$ cat src/rtl/ifetch_if.sv
// Instruction-fetch port bundle: the imem request/response, the redirect
// input from execute, and the decode-side valid/ready instruction stream.
// Valid/ready: a head instruction transfers on a rising edge where
// inst_valid and inst_ready are both 1; while inst_valid is 1 and
// inst_ready is 0 the head fields hold, and inst_valid only drops after a
// transfer, a redirect or a reset.
interface ifetch_if #(
    parameter int CW = 2
);
    logic          imem_en;
    logic [31:0]   imem_addr;
    logic [31:0]   imem_rdata;
    logic          redirect_valid;
    logic [31:0]   redirect_pc;
    logic          inst_valid;
    logic          inst_ready;
    logic [31:0]   inst;
    logic [31:0]   inst_pc;
    logic          inst_adel;
    logic [CW-1:0] q_count;

    // Fetch unit side.
    modport master (
        output imem_en, imem_addr, inst_valid, inst, inst_pc, inst_adel, q_count,
        input  imem_rdata, redirect_valid, redirect_pc, inst_ready
    );

    // Memory / execute / decode side.
    modport slave (
        input  imem_en, imem_addr, inst_valid, inst, inst_pc, inst_adel, q_count,
        output imem_rdata, redirect_valid, redirect_pc, inst_ready
    );
endinterface

$ cat src/rtl/ifetch.sv
// Instruction fetch unit: owns the fetch PC, reads the combinational
// instruction memory and buffers {pc, word, adel} entries in a small FIFO
// drained by decode. A misaligned PC produces one address-error entry and
// parks fetch until the next redirect.
module ifetch #(
    parameter logic [31:0] RESET_PC = 32'h9fc00000,
    parameter int          DEPTH    = 2,
    parameter int          CW       = 2
) (
    input  logic     clk,
    input  logic     resetn,
    ifetch_if.master bus
);
    localparam int            PW       = (DEPTH > 1) ? $clog2(DEPTH) : 1;
    localparam logic [CW-1:0] FULL_CNT = CW'(DEPTH);

    logic [31:0]   fpc_q, fpc_d;
    logic          halted_q, halted_d;
    logic [PW-1:0] rd_ptr_q, rd_ptr_d;
    logic [PW-1:0] wr_ptr_q, wr_ptr_d;
    logic [CW-1:0] count_q, count_d;

    logic [31:0] pc_mem   [DEPTH];
    logic [31:0] word_mem [DEPTH];
    logic        adel_mem [DEPTH];

    logic pop;
    logic fire;
    logic aligned;
    logic full;

    // Handshake decode and next-state computation for PC, halt flag and queue.
    always_comb begin
        full    = (count_q == FULL_CNT);
        aligned = (fpc_q[1:0] == 2'b00);
        pop     = (count_q != '0) && bus.inst_ready;
        fire    = !halted_q && !bus.redirect_valid && (!full || pop);

        fpc_d    = fpc_q;
        halted_d = halted_q;
        rd_ptr_d = rd_ptr_q;
        wr_ptr_d = wr_ptr_q;
        count_d  = count_q;

        if (bus.redirect_valid) begin
            // The pop in this cycle still completes; everything else is dropped.
            fpc_d    = bus.redirect_pc;
            halted_d = 1'b0;
            rd_ptr_d = '0;
            wr_ptr_d = '0;
            count_d  = '0;
        end else begin
            if (pop) begin
                rd_ptr_d = rd_ptr_q + 1'b1;
            end
            if (fire) begin
                wr_ptr_d = wr_ptr_q + 1'b1;
                if (aligned) begin
                    fpc_d = fpc_q + 32'd4;
                end else begin
                    halted_d = 1'b1;
                end
            end
            if (fire && !pop) begin
                count_d = count_q + 1'b1;
            end else if (pop && !fire) begin
                count_d = count_q - 1'b1;
            end
        end
    end

    // Control state with synchronous active-low reset.
    always_ff @(posedge clk) begin
        if (!resetn) begin
            fpc_q    <= RESET_PC;
            halted_q <= 1'b0;
            rd_ptr_q <= '0;
            wr_ptr_q <= '0;
            count_q  <= '0;
        end else begin
            fpc_q    <= fpc_d;
            halted_q <= halted_d;
            rd_ptr_q <= rd_ptr_d;
            wr_ptr_q <= wr_ptr_d;
            count_q  <= count_d;
        end
    end

    // Queue storage is written on every push and never reset.
    always_ff @(posedge clk) begin
        if (resetn && fire) begin
            pc_mem[wr_ptr_q]   <= fpc_q;
            word_mem[wr_ptr_q] <= aligned ? bus.imem_rdata : 32'h0;
            adel_mem[wr_ptr_q] <= !aligned;
        end
    end

    // Memory request and queue-head outputs.
    always_comb begin
        bus.imem_en    = fire && aligned;
        bus.imem_addr  = fpc_q;
        bus.inst_valid = (count_q != '0);
        bus.inst       = word_mem[rd_ptr_q];
        bus.inst_pc    = pc_mem[rd_ptr_q];
        bus.inst_adel  = adel_mem[rd_ptr_q];
        bus.q_count    = count_q;
    end
endmodule
$ cat src/flat_wrapper.sv
// flat-port wrapper written by rule: the top's interface ports become plain ports
module ifetch_flat 
#(
    parameter logic [31:0] RESET_PC = 32'h9fc00000,
    parameter int          DEPTH    = 2,
    parameter int          CW       = 2
)
  (clk, resetn, bus_imem_en, bus_imem_addr, bus_inst_valid, bus_inst, bus_inst_pc, bus_inst_adel, bus_q_count, bus_imem_rdata, bus_redirect_valid, bus_redirect_pc, bus_inst_ready);
  ifetch_if #(.CW(CW)) bus_i ();
  input  logic clk;
  input  logic resetn;
  output wire logic [$bits(bus_i.imem_en)-1:0] bus_imem_en;
  output wire logic [$bits(bus_i.imem_addr)-1:0] bus_imem_addr;
  output wire logic [$bits(bus_i.inst_valid)-1:0] bus_inst_valid;
  output wire logic [$bits(bus_i.inst)-1:0] bus_inst;
  output wire logic [$bits(bus_i.inst_pc)-1:0] bus_inst_pc;
  output wire logic [$bits(bus_i.inst_adel)-1:0] bus_inst_adel;
  output wire logic [$bits(bus_i.q_count)-1:0] bus_q_count;
  input wire logic [$bits(bus_i.imem_rdata)-1:0] bus_imem_rdata;
  input wire logic [$bits(bus_i.redirect_valid)-1:0] bus_redirect_valid;
  input wire logic [$bits(bus_i.redirect_pc)-1:0] bus_redirect_pc;
  input wire logic [$bits(bus_i.inst_ready)-1:0] bus_inst_ready;
  assign bus_imem_en = bus_i.imem_en;
  assign bus_imem_addr = bus_i.imem_addr;
  assign bus_inst_valid = bus_i.inst_valid;
  assign bus_inst = bus_i.inst;
  assign bus_inst_pc = bus_i.inst_pc;
  assign bus_inst_adel = bus_i.inst_adel;
  assign bus_q_count = bus_i.q_count;
  assign bus_i.imem_rdata = bus_imem_rdata;
  assign bus_i.redirect_valid = bus_redirect_valid;
  assign bus_i.redirect_pc = bus_redirect_pc;
  assign bus_i.inst_ready = bus_inst_ready;
  ifetch #(.RESET_PC(RESET_PC), .DEPTH(DEPTH), .CW(CW)) u_core (.clk(clk), .resetn(resetn), .bus(bus_i));
endmodule
$ cat config.mk
export PLATFORM = asap7
export DESIGN_NAME = ifetch_flat
export DESIGN_NICKNAME = d
export VERILOG_FILES = /design/src/rtl/ifetch_if.sv /design/src/rtl/ifetch.sv /design/src/flat_wrapper.sv
export SDC_FILE = /design/constraint.sdc
export NUM_CORES = 1
export LEC_CHECK = 0
export BUFFER_PORTS_ARGS = -buffer_cell BUFx4_ASAP7_75t_R
export CORE_ASPECT_RATIO = 1.25
export CORE_UTILIZATION = 45
export CORNER = BC
export CTS_BUF_LIST = BUFx2_ASAP7_75t_R
export DETAILED_ROUTE_END_ITERATION = 10
export PLACE_DENSITY_LB_ADDON = 0.15
export SLEW_MARGIN = 10
export SYNTH_ARGS = -nofsm -noshare
export SYNTH_HDL_FRONTEND = slang
export SYNTH_SLANG_ARGS = --single-unit
$ cat constraint.sdc
# times in ps, capacitances in fF
create_clock -name clk -period 270 [get_ports clk]
set_input_delay 54 -clock clk [delete_from_list [all_inputs] [get_ports clk]]
set_output_delay 54 -clock clk [all_outputs]
set_load 1 [all_outputs]
# Word-level counts from Yosys, hierarchy flattened
# Memory sizes are Yosys's and may differ from the RTL's. A register that Yosys moved wholly into a read port is not among the register bits.
# Index checks and enable logic that the tools add are counted.
[word_totals] register_bits=37 latchBits=0 ram_bits=130 mem_bits_ro=0 inputBits=68 out_inout_bits=101 wordCells=52 memories=3
[classes] add_sub_neg=5 n_mul=0 div=0 n_lt_le_gt_ge=0 n_eq_ne=1 n_shift=0 n_mux=14 n_bitwise=2 n_reduce_logical=22
[mem_list] name="u_core.pc_mem" words=2 word_bits=32 rd=1 rd_ports_with_merged_regs=1 write_ports=1 line_no="ifetch.sv:23" rtl="logic [31:0] pc_mem [DEPTH];"
[mem_list] name="u_core.word_mem" words=2 word_bits=32 rd=1 rd_ports_with_merged_regs=1 write_ports=1 line_no="ifetch.sv:24" rtl="logic [31:0] word_mem [DEPTH];"
[mem_list] name="u_core.adel_mem" words=2 word_bits=1 rd=1 rd_ports_with_merged_regs=1 write_ports=1 line_no="ifetch.sv:25" rtl="logic adel_mem [DEPTH];"
[ops] op="two-way mux 32 bit" n=4
[ops] op="adder 32 x 3 -> 32 bit (second input constant)" n=1
[ops] op="two-way mux 1 bit" n=8
[ops] op="nonzero test 2 bit" n=4
[ops] op="logical AND 1 bit" n=7
[ops] op="zero test 1 bit" n=6
[ops] op="two-way mux 2 bit" n=2
[ops] op="AND reduction 2 bit" n=2
[ops] op="adder 1 bit (second input constant)" n=2
[ops] op="adder 2 x 1 -> 2 bit (second input constant)" n=1
[ops] op="== test 2 bit (second input constant)" n=1
[ops] op="zero test 2 bit" n=1
[ops] op="inverter 1 bit" n=2
[ops] op="OR reduction 2 bit" n=1
[ops] op="subtractor 2 x 1 -> 2 bit (second input constant)" n=1
[ops] op="logical OR 1 bit" n=1

# Logic depth before layout (Yosys ltp)
[logic_depth] word_depth=8 depth_mapped=8

# Least setup slack after synthesis
# Ideal clock, no wire load.
[synth_timing] kind="input to register" start="input port bus_inst_ready" end="memory u_core.pc_mem[0][23]" arrival_time_ps=205.5 slack_ps=49.4 cell_stages=8 cell_sequence="BUFx2 -> NOR2x1 -> AO211x2 -> OR3x1 -> BUFx4f -> BUFx4f -> NAND2x1 -> OA21x2"
[synth_between] elab_chain_len=6
[synth_lines] element="from (decl)" line_no="flat_wrapper.sv:22" rtl="input wire logic [$bits(bus_i.inst_ready)-1:0] bus_inst_ready;"
[synth_lines] element="logical AND 1 bit" line_no="ifetch.sv:36" rtl="pop = (count_q != '0) && bus.inst_ready;"
[synth_lines] element="logical OR 1 bit" line_no="ifetch.sv:37" rtl="fire = !halted_q && !bus.redirect_valid && (!full || pop);"
[synth_lines] element="logical AND 1 bit" line_no="ifetch.sv:37"
[synth_lines] element="logical AND 1 bit" line_no="ifetch.sv:91" rtl="if (resetn && fire) begin"
[synth_lines] element="two-way mux 1 bit" line_no="ifetch.sv:91"
[synth_lines] element="two-way mux 1 bit (implied by the code)" line_no="ifetch.sv:92" rtl="pc_mem[wr_ptr_q] <= fpc_q;"
[synth_lines] element="to (decl)" line_no="ifetch.sv:23"
# No other way between the ends.

==> out/results.md <==
Floorplanning
• floorplan die width: 16.6 um
• number of cell rows: 67
• starting utilization of the core area: 45.5%
• core box area: 264 sq um
• I/O pin count: 169
• height of the chip: 20.3 um
• die area: 337 sq um

Logic synthesis
• Syn. warnings: 1
• portion of synthesized cell area occupied by the leading cell type: 40.8%
• most frequent cells after synthesis: 168 x DFFHQNx1_ASAP7_75t_R, 147 x OA21x2_ASAP7_75t_R, 145 x NAND2x1_ASAP7_75t_R
• unique cell type count in the Yosys netlist: 34
• most numerous cell in the Yosys netlist: DFFHQNx1_ASAP7_75t_R
• Most used DFF post-synth: DFFHQNx1_ASAP7_75t_R
• gate count of the mapped netlist: 972
• largest area contributor in the netlist: DFFHQNx1_ASAP7_75t_R
• sequential cell area fraction in the yosys report: 40.8%
• top cells by area, synth: DFFHQNx1_ASAP7_75t_R 41%, OA21x2_ASAP7_75t_R 12%, NAND2x1_ASAP7_75t_R 11%
• async set-reset flop share out of synthesis: 0%
• Synth Register Bits: 168
• Post-Synthesis Mean Instance Area: 0.124 sq um
• post-synthesis net count: 1,040
• Syn Std Cell Area: 120 sq um

Clock network
• largest buffer count on any clock path: 2
• worst-skew pair later-pin latency: 63 ps
• clock transition at the register clock pins on the worst setup and hold paths after CTS: 33 ps
• number of H-tree branching levels: 4
• # clock sinks: 168
• hold buffer count at cts: 0
• clock tree root buffer cell: BUFx2_ASAP7_75t_R
• total clock buffers created by CTS: 17
• TritonCTS clock tree: done

STA
• fin crit share: 101%
• setup violation total in the final timing report: 21
• Min Clock Period, post-route: 272 ps
• unrepaired setup endpoints after global routing: true
• peak clock frequency supported by timing: 3680 MHz
• hold violation count in the final report: 0
• number of max-slew violations in the final report: 0
• worst slew margin relative to its limit: 73.2%
• transition at the pin with the smallest max-transition slack: 85.9 ps
• final setup skew: 6.30 ps
• final worst setup slack: -1.91 ps

Critical path
• critical path endpoint category: primary output
• data required time at the worst endpoint: 216 ps
• critical path class: flip-flop to primary output
• CP Data Arrival Time: 218 ps
• crit path max fanout: 18
• critical path startpoint category: flip-flop

Run
• count of maximum capacitance violations: 0

Detailed routing
• average vias per placed instance: 6.95
• Detailed Route WL: 2740 um
• initial drt markers: 200
• post-route antenna net violation count: 0
• Vias: 8,904
• number of design rule violations left after detail routing: 0
• Routed wire per std cell: 2.14 um
• number of search-and-repair iterations in the first detailed-routing pass: 4

Status
• run status: finished with violations
• failing checks: negative setup slack

Global route
• via count of the first global-routing pass: 7,996
• pin count of the biggest net entering global routing: 45
• overflow left after global routing: 0
• global-route usage over all layers: 9.61%
• wire length of the first global-routing pass: 4110 um

Worst hold path
• kind of path behind the tightest hold check: input port to flip-flop

Cells and area
• antenna diode count: 0
• number of nets in the finished design: 1,202
• relative area change from synthesis to final layout: 20.7%
• post-layout instance area: 145 sq um
• layout cell share with drive strength beyond 1: 43.3%
• share of the core filled with cells in the final layout: 55.0%

Placed design
• count of input and output buffers: 168
• global placement routability congestion: 0.560
• Detailed Place HPWL: 1860 um
• Placed Area: 139 sq um

Power
• standby leakage power: 96.4 nW
• peak supply drop: 5.10 mV
• Power per Cell Area: 18,300 nW/um^2

==> cell usage in the layout (no fill, tap or decap), types with 2 or more instances in the layout <==
| cell type | synthesis | final |
|---|---|---|
| XNOR2x2_ASAP7_75t_R | 5 | 5 |
| OA31x2_ASAP7_75t_R | 4 | 4 |
| OR3x1_ASAP7_75t_R | 20 | 19 |
| INVx3_ASAP7_75t_R | 0 | 8 |
| OR5x1_ASAP7_75t_R | 7 | 7 |
| OR2x2_ASAP7_75t_R | 10 | 10 |
| OR4x1_ASAP7_75t_R | 13 | 13 |
| AND4x1_ASAP7_75t_R | 3 | 3 |
| AOI221x1_ASAP7_75t_R | 3 | 3 |
| NAND2x1_ASAP7_75t_R | 145 | 133 |
| OA21x2_ASAP7_75t_R | 147 | 147 |
| NAND2x2_ASAP7_75t_R | 0 | 12 |
| AND5x1_ASAP7_75t_R | 3 | 3 |
| AND2x2_ASAP7_75t_R | 43 | 43 |
| AO221x1_ASAP7_75t_R | 3 | 3 |
| BUFx16f_ASAP7_75t_R | 0 | 3 |
| BUFx2_ASAP7_75t_R | 58 | 23 |
| BUFx3_ASAP7_75t_R | 10 | 30 |
| AO31x2_ASAP7_75t_R | 4 | 4 |
| AOI21x1_ASAP7_75t_R | 7 | 7 |
| DFFHQNx2_ASAP7_75t_R | 0 | 2 |
| INVx1_ASAP7_75t_R | 109 | 109 |
| XNOR2x1_ASAP7_75t_R | 2 | 2 |
| AND3x2_ASAP7_75t_R | 0 | 2 |
| NOR2x1_ASAP7_75t_R | 44 | 44 |
| OAI21x1_ASAP7_75t_R | 4 | 4 |
| AO21x1_ASAP7_75t_R | 83 | 83 |
| DFFHQNx1_ASAP7_75t_R | 168 | 165 |
| AO32x1_ASAP7_75t_R | 2 | 2 |
| BUFx4_ASAP7_75t_R | 0 | 162 |
| AND3x1_ASAP7_75t_R | 46 | 44 |
| BUFx6f_ASAP7_75t_R | 2 | 14 |
| OA211x2_ASAP7_75t_R | 15 | 15 |
| AOI211x1_ASAP7_75t_R | 2 | 2 |
| AO22x1_ASAP7_75t_R | 3 | 3 |
| BUFx4f_ASAP7_75t_R | 3 | 3 |
==> final timing paths <==
kind / from / end / slack [ps] / cells after the start
worst min-delay path: bus_redirect_pc[3] / u_core.bus.imem_addr[3]$_SDFFE_PN0P_ / 11 / 3
worst max-delay path: flip-flop / bus_inst[16] / -2 / 5
worst min register to register: u_core.word_mem[1][4]$_DFFE_PP_ / u_core.word_mem[1][4]$_DFFE_PP_ / 46 / 2
worst max register to register: u_core.halted_q$_SDFFE_PP0P_ / u_core.word_mem[0][26]$_DFFE_PP_ / 29 / 9
==> routing by layer <==
layer	vias to the layer above	global-route usage (%)	routed length, um
M6	0	0	0
M1	3519	-	-
M4	103	2.81	238
M5	2	2.65	85
M7	-	0	0
M2	4786	20.9	1030
M3	494	20.3	1390
==> sequential cells by signal (all words and copies together) (netlist names), named ones only <==
name	flops
u_core.bus.imem_addr	32
u_core.adel_mem	2
u_core.wr_ptr_q	1
u_core.pc_mem	64
u_core.halted_q	1
u_core.rd_ptr_q	1
u_core.bus.q_count	2
u_core.word_mem	64
==> metrics by stage <==
stage | power [mW] | std cells | hold slack [ps] | setup TNS (ps) | setup slack, ps
after floorplan | 1.96 | 972 | 43.9 | 0 | 49.4
after global placement | 2.20 | 1232 | 44.9 | 0 | 29.9
after detailed placement | 2.21 | 1232 | 44.8 | 0 | 27.8
after CTS | 2.66 | 1276 | 8.13 | -87.6 | -4.81
after global routing | 2.74 | 1281 | 6.62 | -372 | -10.7
final | 2.66 | 1281 | 10.6 | -12.1 | -1.91
==> report_power, final <==
group	switching (mW)	internal, mW
clock network	0.334	0.131
registers	0.113	1.24
logic	0.324	0.519
total	0.771	1.89
==> critical path, cell delays in order, from the launching register on <==
cell	delay (ps)
DFFHQNx3_ASAP7_75t_R	63
BUFx3_ASAP7_75t_R	22
BUFx6f_ASAP7_75t_R	18
NAND2x1_ASAP7_75t_R	11
OA21x2_ASAP7_75t_R	17
BUFx4_ASAP7_75t_R	17
==> cell families after synthesis <==
logic type,Yosys count,synth area share (%)
buf+inv,183,8.80
xor+xnor,7,0.959
flops,168,40.8
compound gates,278,24.5
simple gates,336,25.0
==> cell type report <==
| class | count | area, sq um |
|---|---|---|
| repair buffers | 216 | 23.6 |
| clock buffers | 23 | 1.68 |
| multi-input cells | 621 | 61.3 |
| well taps | 134 | 3.91 |
| clock inverters | 9 | 0.656 |
| fillers | 1562 | 119 |
| inverters | 110 | 4.84 |
| flip-flops and latches | 168 | 49.0 |
==> timing repair <==
action	in CTS	in global routing
endpoints found under the setup margin	62	65
gates cloned	4	1
setup buffers	8	6
hold endpoints to repair	0	0
gates resized for setup	21	14
pin swaps	6	6
No activity file was read; power rests on OpenSTA's default activity.
